<file path="config.mk">
export PLATFORM = ihp-sg13g2
export DESIGN_NAME = ifetch32
export DESIGN_NICKNAME = d
export VERILOG_FILES = /design/src/rtl/cpu_pkg.sv /design/src/rtl/ifq2.sv /design/src/rtl/ifetch32.sv
export SDC_FILE = /design/constraint.sdc
export NUM_CORES = 1
export LEC_CHECK = 0
export ABC_AREA = 1
export BUFFER_PORTS_ARGS = -buffer_cell sg13g2_buf_2
export CORE_ASPECT_RATIO = 0.7
export CORE_MARGIN = 22
export CORE_UTILIZATION = 60
export CTS_CLUSTER_DIAMETER = 40
export CTS_CLUSTER_SIZE = 7
export DETAILED_ROUTE_END_ITERATION = 6
export PLACE_DENSITY = 0.88
export SLEW_MARGIN = 20
export SYNTH_ARGS = -nofsm -noshare
export SYNTH_HDL_FRONTEND = slang
export SYNTH_SLANG_ARGS = --single-unit
</file>
<file path="constraint.sdc">
create_clock -name clk -period 5.9 [get_ports clk]
set_input_delay 0.59 -clock clk [delete_from_list [all_inputs] [get_ports clk]]
set_output_delay 0.59 -clock clk [all_outputs]
set_load 0.01 [all_outputs]
</file>
<file path="src/rtl/cpu_pkg.sv">
// cpu_pkg: shared core widths, constants and the fetch packet type
package cpu_pkg;
    localparam int INSTR_W = 32;
    localparam logic [INSTR_W-1:0] NOP_INSTR = 32'hE1A00000;
    localparam logic [31:0] RESET_VECTOR = 32'h0000_0000;
    typedef struct packed {
        logic [INSTR_W-1:0] instr;
        logic [31:0]        pc;
    } fetch_pkt_t;
endpackage

</file>
<file path="src/rtl/ifq2.sv">
// ifq2: 2-entry fetch response FIFO; head is a register so decode sees registered outputs
module ifq2 import cpu_pkg::*; (
    input  logic       clk,
    input  logic       reset,
    input  logic       push,
    input  logic       pop,
    input  logic       flush,
    input  fetch_pkt_t din,
    output logic [1:0] count,
    output fetch_pkt_t head
);
    localparam fetch_pkt_t EMPTY = '{instr: NOP_INSTR, pc: 32'h0};
    fetch_pkt_t tail;
    logic [1:0] wp;
    assign wp = count - {1'b0, pop};
    always_ff @(posedge clk or posedge reset)
        if (reset) begin
            count <= 2'd0;
            head  <= EMPTY;
            tail  <= EMPTY;
        end else begin
            count <= flush ? 2'd0 : count + {1'b0, push} - {1'b0, pop};
            head  <= (push && wp == 2'd0) ? din : (pop ? tail : head);
            tail  <= (push && wp == 2'd1) ? din : tail;
        end
    assert property (@(posedge clk) disable iff (reset) !(push && !pop && !flush && count == 2'd2));
    assert property (@(posedge clk) disable iff (reset) !(pop && count == 2'd0));
endmodule

</file>
<file path="src/rtl/ifetch32.sv">
// ifetch32: PC, RAM address issue and in-flight tracking feeding ifq2.
// Define IFETCH_PERF_EN to add perf_fetched/perf_flushes counters.
module ifetch32 import cpu_pkg::*; #(
    parameter logic [31:0] RESET_VECTOR = cpu_pkg::RESET_VECTOR,
    parameter int          QDEPTH       = 2
) (
    input  logic        clk,
    input  logic        reset,
    output logic [31:0] iaddr,
    input  logic [31:0] iin,
    input  logic        br_take,
    input  logic [31:0] br_target,
    output logic        out_valid,
    input  logic        out_ready,
    output logic [31:0] out_instr,
    output logic [31:0] out_pc
`ifdef IFETCH_PERF_EN
    ,
    output logic [31:0] perf_fetched,
    output logic [15:0] perf_flushes
`endif
);
    logic [31:0] pc, tag;
    logic        inflight, pop, issue, push;
    logic [1:0]  count;
    fetch_pkt_t  head;
    assign pop       = out_valid & out_ready;
    // Queue slots plus the outstanding read never exceed the depth, so pushes cannot overflow
    assign issue     = ((32'(count) + 32'(inflight) < QDEPTH) | pop) & ~br_take;
    assign push      = inflight & ~br_take;
    assign iaddr     = pc;
    assign out_valid = count != 2'd0;
    assign out_instr = head.instr;
    assign out_pc    = head.pc;
    always_ff @(posedge clk or posedge reset)
        if (reset) begin
            pc       <= RESET_VECTOR;
            tag      <= '0;
            inflight <= 1'b0;
        end else begin
            pc       <= br_take ? (br_target & ~32'd3) : (issue ? pc + 32'd4 : pc);
            tag      <= issue ? pc : tag;
            inflight <= issue;
        end
    ifq2 u_q (
        .clk   (clk),
        .reset (reset),
        .push  (push),
        .pop   (pop),
        .flush (br_take),
        .din   ('{instr: iin, pc: tag}),
        .count (count),
        .head  (head)
    );
`ifdef IFETCH_PERF_EN
    always_ff @(posedge clk or posedge reset)
        if (reset) begin
            perf_fetched <= '0;
            perf_flushes <= '0;
        end else begin
            perf_fetched <= perf_fetched + {31'b0, pop};
            perf_flushes <= perf_flushes + {15'b0, br_take};
        end
`endif
endmodule

</file>
==> Word-level counts from Yosys, hierarchy flattened <==
Index checks and enable logic that the tools add are counted.
{ "word_totals": {"register_bits": 195, "output_inout_bits": 97} }
{ "classes": {"mux": 5, "n_bitwise": 5, "n_lt_le_gt_ge": 1, "reduce_logical": 6, "n_eq_ne": 1, "addsub": 5} }
{ "op_table": {"columns": ["op", "count"], "rows": [
  ["$mux 64", 2],
  ["$mux 32", 2],
  ["$add 32x3->32 const B", 1],
  ["$reduce_bool 2->1", 3],
  ["$sub 2x1->2", 2],
  ["$add 2x1->3", 1],
  ["$and 1x1->1", 3],
  ["$lt 3x2->1 const B", 1],
  ["$add 2x1->2", 1],
  ["$eq 2x1->1 const B", 1],
  ["$logic_and 1x1->1", 2],
  ["$logic_not 2->1", 1],
  ["$mux 2", 1],
  ["$not 1->1", 1],
  ["$or 1x1->1", 1]
]} }

==> Depth between registers and ports, before layout <==
Gate-level depths: netlist of the first run.
{ "logic_depth": {"ltp_word": 6, "depth_mapped": 14, "depth_no_buf": 14} }

==> Modules after synthesis <==
Synthesis of the first run repeated with hierarchy kept, for this count alone.
{ "hier_totals": {"cells_unflattened": 1048, "area_unflattened_um2": 16615.5} }
{ "modules_own_cells": {"columns": ["module", "seq_area_each_um2", "instances", "area_each_um2", "cells_each"], "rows": [
  ["ifq2", 6368.5, 1, 11403.5, 739],
  ["ifetch32", 2988.3, 1, 5212.0, 309]
]} }

==> Least setup slack after synthesis of the first run <==
No wires, ideal clock.
{ "synth_timing": {"path_kind": "reg2reg", "from": "register pc[3] (netlist: iaddr[3])", "to": "register pc[31] (netlist: iaddr[31])", "setup_slack_ns": 3.799, "path_buffers": 0, "synth_period_minus_slack_ns": 2.101, "arrival_ns": 1.975, "setup_time_ns": 0.125, "stages_incl_launch_ff": 14, "cell_sequence": "dfrbpq_1 -> nand3_1 -> nor3_2 -> nand4_1 -> nor3_2 -> nand4_1 -> nor3_2 -> nand4_1 -> nor3_2 -> nand4_1 -> nor3_2 -> nand3_1 -> nand2_1 -> nand3_1"} }
{ "synth_via": {"elab_chain_cells": 3} }
{ "synth_rtl": {"columns": ["item", "line_no", "text"], "rows": [
  ["from (decl)", "ifetch32.sv:23", "logic [31:0] pc, tag;"],
  ["from (signal assigned)", "ifetch32.sv:41", "pc <= br_take ? (br_target & ~32'd3) : (issue ? pc + 32'd4 : pc);"],
  ["$add 32x3->32", "ifetch32.sv:41", null],
  ["$mux 32 (2 in series)", "ifetch32.sv:41", null]
]} }
Every way passes these cells. The select of a mux whose other input is x is not followed.
A chain may end at the register's enable or synchronous reset.

==> Worst setup path after layout of the first run <==
Same ends and word-level chain as after synthesis.

==> out/metrics.cfg, run 1 <==
[outcome]
outcome=complete, but fails checks
violations=max-fanout violations

[yosys]
synth-simple-area-share=0.189
muxShareOfSynthArea=0.0382
synthTopCellsByArea=dfrbpq_1 60%, nand2_1 5.8%, nand3_1 5.5%
ys_ff_latch=187
syn_area_per_cell_um2=17.2
yosysMostFrequentCell=dfrbpq_1
synth_common_cells=187 x dfrbpq_1, 121 x nand2_1, 96 x inv_1, 93 x nand3_1, 71 x o21ai_1
synth_compound_area_frac=0.101
synth_area_leader_cell=dfrbpq_1
synth.top_cell.area_share=0.600
synth_cell_types=19
synth_xor_xnor_area_share=0.00571
synth_comb_area_leader=simple AND/OR/NAND/NOR gates
ys.flop_type=dfrbpq_1
ys.warnings.count=1
synth_area_um2=15300
ys_seq_area_frac=0.600
postSynthCellCount=887

[sta]
setup_viol=0
maxSlewHeadroom=0.865
hold_violations=0
clock.fmax_mhz=383
clock_skew_ps=9.67
setup_ws_ps=3290
tns_ps=0
finalCritPeriodShare=0.442
final.min_clock_period_ps=2610
drv_fanout=1
rsz0062_at_grt=no
maxSlewViolCount=0
tightest_slew_ps=338

[grt]
grt_usage=0.106
grt_use_metal2=0.248
top_usage_layer=Metal2
grt_pass1_wl_um=51300
metal4_usage=0.00257
antenna_found_initial=0
grt_max_degree=17
use_metal3=0.180
grt_overflow=0
grt_pass1_vias=7526

[worst_setup_path]
path_max_fanout=6
max_stage_delay_ps=260
cp_data_required_time_ps=6150
endpoint_kind=flip-flop
r2r-start=iaddr[3]$_DFFE_PP0P_
crit_top_cell=nor3_2
slowest_stage=dfrbpq_1
ff2ff_path_depth=13
crit_buf_inv=0
worst_ep_arrival_time_ps=2860
r2r-end=iaddr[31]$_DFFE_PP0P_
crit_path_cell_trace=nand3_1 > nor3_2 > nand4_1 > nor3_2 > nand4_1 > nor3_2 > nand4_1 > nor3_2 > nand4_1 > nor3_2 > nand3_1 > nand2_1 > nand3_1
worst_setup_path_start_kind=flip-flop
crit_type=flip-flop to flip-flop
r2r_slack_ps=3290
cpLargestDelayFamily=simple AND/OR/NAND/NOR gates

[power_and_ir_drop]
power_density_nw_per_um2=221
p_leak_nw=574
peakVddDrop_v=0.00270

[finish]
diodes=0
final-instance-count-excl-fill=1148
fillCellCount=984
areaGrowthSynthToFinish_pct=21.7
final_nets=1213
final_area_um2=18600
final_layout_size_suffix_gt1_frac=0.187

[routing]
ant_nets=0
drc=0
wire_per_inst_um=28.9
wl_metal3_um=15900
vias=7261
vias_per_cell=6.32
drt_pass1_iterations=5
wl_metal2_um=16100
drt_iter0_markers=462
routed_wl_um=33100
routed-wl-metal4_um=1160

[floorplan]
rows=35
die_h_um=177
ioPinCount=165
dieArea_um2=41600
nWellTaps=0
core-area_um2=25200
die_w_um=235
start_util=0.606

[place]
post-place-ws_ps=3310
hpwlAfterDp_um=25200
numPlacedInstances=1094
gp_congestion=0.572
placed_cell_area_um2=17100
port_buffers=158

[clock_network]
clockBufferDepth=3
cts_tree=done
cts-root-buf=buf_8
cts_setup_buffers=0
cts_resized=0
cts_inserted_buffers=49
hold_buffers=0
htree_levels=5
clkSlewWorstSetupHoldPaths_ps=30
cts_sinks=187
clk_latency_ps=370

[worst_hold_path]
min_path_type=flip-flop to flip-flop
min_to=u_q.tail[61]$_DFFE_PP1P_
hp-start=u_q.tail[61]$_DFFE_PP1P_
holdPathStages=2

[flow_run]
maxCapViolations=0

## per-layer routing
layer	share of wire	up-vias
Metal3	0.48	237
Metal1	-	3677
Metal4	0.035	0
Metal5	0	-
Metal2	0.49	3347
## metrics by stage
step                      power, mW  hold slack (ps)   util
after floorplan                2.64              268      -
after detailed placement       2.91              284  0.677
after global routing           4.26              303  0.737
final                          4.11              293  0.737
after global placement         2.87              279  0.677
after CTS                      4.12              293  0.737
## power by group
part           total (mW)  internal, mW  switching [mW]
registers            2.34          2.20           0.136
logic               0.571         0.248           0.323
clock network        1.20         0.807           0.396
total                4.11          3.25           0.856
## flip-flops by register name, indices dropped and copies added (netlist names)
| name | count |
|---|---|
| iaddr | 30 |
| inflight | 1 |
| u_q.head | 62 |
| tag | 30 |
| u_q.tail | 62 |
| u_q.count | 2 |
## worst min-delay path: cells and delay by family, from the launching register on
| kind | cells | cell delay [ps] |
|---|---|---|
| DFF | 1 | 180 |
| AOI/OAI and AO/OA | 1 | 40 |
| and+or+nand+nor | 1 | 40 |
## logic make-up (layout without fill, tap and decap cells)
| family | after synthesis | after routing |
|---|---|---|
| AO/OA/AOI/OAI | 165 | 165 |
| other | 1 | 4 |
| flip-flops | 187 | 187 |
| XOR/XNOR | 6 | 6 |
| multiplexers | 32 | 32 |
| buffers and inverters | 162 | 420 |
| AND/OR/NAND/NOR | 334 | 334 |
## layout make-up
cell class                      instances  area (um^2)  area share
Multi-Input combinational cell        537         5100       0.274
Tie cell                                4         29.0     0.00156
Sequential cell                       187         9160       0.493
Clock buffer                           49         1500      0.0809
Timing Repair Buffer                  270         2250       0.121
Clock inverter                          5         27.2     0.00146
Inverter                               96          523      0.0281
## worst max path at each step
stage                          endpoint  cells after the start  slack (ps)                  from
3_5_place_dp   u_q.tail[57]$_DFFE_PP0P_                     13        3310             out_ready
6_report          iaddr[31]$_DFFE_PP0P_                     13        3290  iaddr[3]$_DFFE_PP0P_
3_3_place_gp   u_q.tail[59]$_DFFE_PP0P_                     13        3390             out_ready
5_1_grt           iaddr[29]$_DFFE_PP0P_                     14        3070  iaddr[3]$_DFFE_PP0P_
2_1_floorplan     iaddr[10]$_DFFE_PP0P_                      1        1930                 reset
4_1_cts           iaddr[29]$_DFFE_PP0P_                     14        3370  iaddr[3]$_DFFE_PP0P_
## layout by cell type (no fill, tap or decap), types with 27 or more instances in the layout
master	instances
nor2_1	35
a21oi_1	67
nand2_1	121
buf_2	158
dfrbpq_1	187
mux2_1	31
nand3_1	93
inv_1	101
buf_1	112
a22oi_1	27
o21ai_1	71
nand4_1	40
nor3_1	30
buf_8	33
No activity file was read; power rests on OpenSTA's default activity.
==> run 2, diff against run 1 <==
--- a/config.mk
+++ b/config.mk
@@ -9,11 +9,11 @@
 export BUFFER_PORTS_ARGS = -buffer_cell sg13g2_buf_2
 export CORE_ASPECT_RATIO = 0.7
 export CORE_MARGIN = 22
-export CORE_UTILIZATION = 60
+export CORE_UTILIZATION = 56
 export CTS_CLUSTER_DIAMETER = 40
 export CTS_CLUSTER_SIZE = 7
 export DETAILED_ROUTE_END_ITERATION = 6
-export PLACE_DENSITY = 0.88
+export PLACE_DENSITY = 0.82
 export SLEW_MARGIN = 20
 export SYNTH_ARGS = -nofsm -noshare
 export SYNTH_HDL_FRONTEND = slang
==> constraint.sdc (replaced) <==
create_clock -name clk -period 2.55 [get_ports clk]
set_input_delay 0.255 -clock clk [delete_from_list [all_inputs] [get_ports clk]]
set_output_delay 0.255 -clock clk [all_outputs]
set_load 0.01 [all_outputs]
==> run 2 against run 1 <==
Compared with the run above:
- the run still ends with max-fanout violations unresolved
- highest routed layer is now Metal5
- critical path type unchanged
- sequential power up 130%
- cell count up 3.0%
- global-route usage down 0.84 points
- non-clock buffer count up 34
==> out/metrics.cfg, run 2 (synthesis results as in run 1) <==
[grt]
grt_overflow=0
grt_max_degree=17
grt_usage=0.0973
grt_pass1_wl_um=50200
grt_pass1_vias=7501
antenna_found_initial=0

[floorplan]
ioPinCount=165
die_h_um=182
rows=36
nWellTaps=0
die_w_um=241
core-area_um2=26800
start_util=0.570
dieArea_um2=44000

[worst_setup_path]
max_stage_delay_ps=250
crit_path_cell_trace=nand3_1 > nor3_2 > nand4_1 > nor3_2 > nand4_1 > nor3_2 > nand4_1 > nor3_2 > nand4_1 > nor3_2 > buf_8 > nand3_1 > nand2_1 > nand3_1
worst_setup_path_start_kind=flip-flop
path_depth=14
slowest_stage=nand4_1
ff2ff_path_depth=14
worst_ep_arrival_time_ps=2750
crit_buf_inv=1
cpLargestDelayFamily=simple AND/OR/NAND/NOR gates
endpoint_kind=flip-flop
path_max_fanout=6
cp_data_required_time_ps=2800
crit_top_cell=nor3_2
crit_type=flip-flop to flip-flop

[place]
hpwlAfterDp_um=25000
numPlacedInstances=1103
port_buffers=158
gp_congestion=0.569

[routing]
vias_per_cell=6.13
routed_wl_um=32700
wire_per_inst_um=27.7
wl_metal2_um=15800
drc=0
wl_metal3_um=16200
drt_iter0_markers=375
drt_pass1_iterations=5
ant_nets=0
vias=7247
routed-wl-metal4_um=736

[finish]
final_layout_size_suffix_gt1_frac=0.189
areaGrowthSynthToFinish_pct=23.6
post-route-util=0.705
diodes=0
final_cell_mix=185 x dfrbpq_1, 160 x buf_2, 143 x buf_1, 121 x nand2_1, 100 x inv_1
final_common_cell=dfrbpq_1
final_nets=1247
final-instance-count-excl-fill=1182
top_regs=u_q.head (62), u_q.tail (62)

[outcome]
violations=max-fanout violations
outcome=complete, but fails checks

[clock_network]
cts_tree=done
cts-root-buf=buf_8
clk_latency_ps=370
hold_buffers=0
htree_levels=5
clockBufferDepth=3
clkSlewWorstSetupHoldPaths_ps=30
cts_inserted_buffers=49
cts_sinks=187

[sta]
drv_fanout=1
hold_violations=0
holdWs_ps=32.0
clock.fmax_mhz=399
maxSlewViolCount=0
clock_skew_ps=5.09
final.min_clock_period_ps=2510
rsz0062_at_grt=yes
finalCritPeriodShare=0.983
tightest_slew_ps=298
maxSlewHeadroom=0.881
setup_viol=0

[power_and_ir_drop]
p_leak_nw=639
power_density_nw_per_um2=502
peakVddDrop_v=0.00508

[worst_hold_path]
holdPathStages=2
min_path_type=primary input to flip-flop

[flow_run]
maxCapViolations=0

## run 2: timing repair
action / in CTS / in global routing
pin swaps: 0 / 15
setup endpoints to repair: 1 / 7
setup buffers: 0 / 25
resized for setup: 1 / 3
## run 2: final timing paths
path | from | end | slack [ps]
max | iaddr[2]$_DFFE_PP0P_ | iaddr[31]$_DFFE_PP0P_ | 40
min | iin[21] | u_q.tail[53]$_DFFE_PP1P_ | 30
max reg2reg | iaddr[2]$_DFFE_PP0P_ | iaddr[31]$_DFFE_PP0P_ | 40
min reg2reg | u_q.tail[53]$_DFFE_PP1P_ | u_q.tail[53]$_DFFE_PP1P_ | 290
max in group asynchronous | reset | u_q.tail[38]$_DFFE_PP0P_ | 1630
min in group asynchronous | reset | u_q.tail[2]$_DFFE_PP0P_ | 170
## run 2: area by class of cell
class                   count  area, um^2
inverters                  96         524
tie cells                   4        29.0
repair buffers            304        2510
clock inverters             5        27.2
multi-input cells         537        5110
fillers                  1166        7910
clock buffers              49        1500
flip-flops and latches    187        9160
## run 2: per-layer routing
layer | track usage | share of wire
Metal2 | 0.216 | 0.48
Metal3 | 0.176 | 0.50
Metal4 | 0.000199 | 0.023
Metal5 | 0 | 0.00037
## run 2: report_power, final
group / total [mW] / internal (mW) / switching [mW]
Combinational: 1.30 / 0.578 / 0.724
Clock: 2.77 / 1.87 / 0.907
Sequential: 5.40 / 5.09 / 0.311
## run 2: through the flow
stage | cell area, um^2 | worst slack [ps] | total power, mW | setup TNS (ps)
after floorplan | 15300 | 449 | 6.08 | 0
after global routing | 18900 | -122 | 9.84 | -539
after detailed placement | 17100 | 41.3 | 6.72 | 0
after CTS | 18700 | 74.9 | 9.50 | 0
after global placement | 17100 | 230 | 6.66 | 0
final | 18900 | 42.8 | 9.48 | 0
==> run 3, diff against run 2 <==
--- a/config.mk
+++ b/config.mk
@@ -14,6 +14,7 @@
 export CTS_CLUSTER_SIZE = 7
 export DETAILED_ROUTE_END_ITERATION = 6
 export PLACE_DENSITY = 0.82
+export RECOVER_POWER = 100
 export SLEW_MARGIN = 20
 export SYNTH_ARGS = -nofsm -noshare
 export SYNTH_HDL_FRONTEND = slang
==> run 3 against run 2 <==
Compared with the run above:
- the run still ends with max-fanout violations unresolved
- first-iteration DRC count is 2.1% higher
- sequential cell count stayed put
- total power fell by 0.76%
- die area unchanged
- critical path depth unchanged
- sequential share of layout area up 0.40 points
- via count rose by 0.30%
- non-clock buffer count unchanged
- clock-buffer cell count did not move
- worst setup slack gained 19 ps
- largest cell class unchanged
==> out/metrics.cfg, run 3 (synthesis results as in run 1) <==
[grt]
grt_pass1_vias=7501
grt_overflow=0
antenna_found_initial=0
grt_pass1_wl_um=50200
grt_usage=0.0973
grt_max_degree=17

[sta]
drv_fanout=1
maxSlewHeadroom=0.875
final.min_clock_period_ps=2490
clock_skew_ps=5.02
tightest_slew_ps=313
setup_ws_ps=61.9
setup_viol=0
maxSlewViolCount=0
clock.fmax_mhz=402
hold_violations=0
finalCritPeriodShare=0.976
rsz0062_at_grt=yes
tns_ps=0

[routing]
drc=0
vias_per_cell=6.15
wire_per_inst_um=27.6
vias=7269
routed_wl_um=32700
drt_pass1_iterations=4
ant_nets=0
drt_iter0_markers=383

[clock_network]
clkSlewWorstSetupHoldPaths_ps=30
cts_inserted_buffers=49
clk_latency_ps=370
cts-root-buf=buf_8
clockBufferDepth=3
cts_tree=done
cts_sinks=187
htree_levels=5

[floorplan]
start_util=0.570
rows=36
dieArea_um2=44000
core-area_um2=26800
ioPinCount=165
nWellTaps=0
die_w_um=241
die_h_um=182

[finish]
final_nets=1247
post-route-util=0.699
final_common_cell=buf_1
final_layout_size_suffix_gt1_frac=0.117
final_cell_mix=227 x buf_1, 185 x dfrbpq_1, 121 x nand2_1, 101 x inv_1, 93 x nand3_1
areaGrowthSynthToFinish_pct=22.6
fillCellCount=1194
top_regs=u_q.head (62), u_q.tail (62)
diodes=0

[worst_setup_path]
r2r_slack_ps=60
path_depth=14
crit_type=flip-flop to flip-flop
crit_path_cell_trace=nand3_1 > nor3_2 > nand4_1 > nor3_2 > nand4_1 > nor3_2 > nand4_1 > nor3_2 > nand4_1 > nor3_2 > buf_8 > nand3_1 > nand2_1 > nand3_1
worstSetupStartpoint=iaddr[2]$_DFFE_PP0P_
slowest_stage=nand4_1
cp_data_required_time_ps=2800
endpoint_kind=flip-flop
worst_setup_path_start_kind=flip-flop
max_stage_delay_ps=250
crit_buf_inv=1
ff2ff_path_depth=14
crit_top_cell=nor3_2
crit_end=iaddr[31]$_DFFE_PP0P_
worst_ep_arrival_time_ps=2730
cpLargestDelayFamily=simple AND/OR/NAND/NOR gates
r2r-end=iaddr[31]$_DFFE_PP0P_
r2r-start=iaddr[2]$_DFFE_PP0P_
path_max_fanout=6

[place]
hpwlAfterDp_um=25000
post-place-ws_ps=41.3
gp_congestion=0.569
port_buffers=158

[power_and_ir_drop]
p_leak_nw=641
power_density_nw_per_um2=502
peakVddDrop_v=0.00630

[outcome]
violations=max-fanout violations
outcome=complete, but fails checks

[flow_run]
maxCapViolations=0

[worst_hold_path]
min_path_type=primary input to flip-flop

[run 3: cell count changes in the layout (fill, tap and decap cells not counted)]
cell   change
inv_1      +1
buf_1     +84
inv_2      -1
buf_2     -84
[run 3: final cells by class]
type	instances	area, um^2	share of cell area
Clock buffer	49	1500	0.0804
Clock inverter	5	27.2	0.00145
Inverter	96	523	0.0279
Multi-Input combinational cell	537	5110	0.273
Sequential cell	187	9160	0.490
Tie cell	4	29.0	0.00155
Timing Repair Buffer	304	2360	0.126
[run 3: per-stage QoR]
stage               instance area, um^2  total power [mW]  hold WS (ps)  std cells
floorplan                         15300              6.08           268        890
global placement                  17100              6.66           279       1103
detailed placement                17100              6.72           283       1103
CTS                               18700              9.50          12.5       1157
global route                      18700              9.77          2.53       1182
finish                            18700              9.40          31.6       1182
[run 3: layer usage]
layer	GRT usage	wire, um
Metal2	0.216	15700
Metal3	0.176	16200
Metal4	0.000199	763
Metal5	0	5
[run 3: worst min-delay path by stage]
stage,end,slack (ps),from,cells after the start
3_3_place_gp,u_q.tail[17]$_DFFE_PP0P_,280,u_q.tail[17]$_DFFE_PP0P_,2
4_1_cts,u_q.head[62]$_DFFE_PP1P_,10,iin[30],2
2_1_floorplan,u_q.tail[53]$_DFFE_PP1P_,270,u_q.tail[53]$_DFFE_PP1P_,2
6_report,u_q.tail[53]$_DFFE_PP1P_,30,iin[21],2
3_5_place_dp,u_q.tail[31]$_DFFE_PP0P_,280,u_q.tail[31]$_DFFE_PP0P_,2
5_1_grt,u_q.head[62]$_DFFE_PP1P_,3,iin[30],2
[run 3: power by group]
part	internal (mW)	switching [mW]	total, mW
registers	5.09	0.308	5.40
logic	0.508	0.723	1.23
clock network	1.87	0.908	2.77
total	7.46	1.94	9.40
[run 3: timing repair]
action	4_1_cts	5_1_grt
pin swaps	0	15
setup endpoints to repair	1	7
hold buffers	0	0
setup buffers	0	25
gates resized for setup	1	3
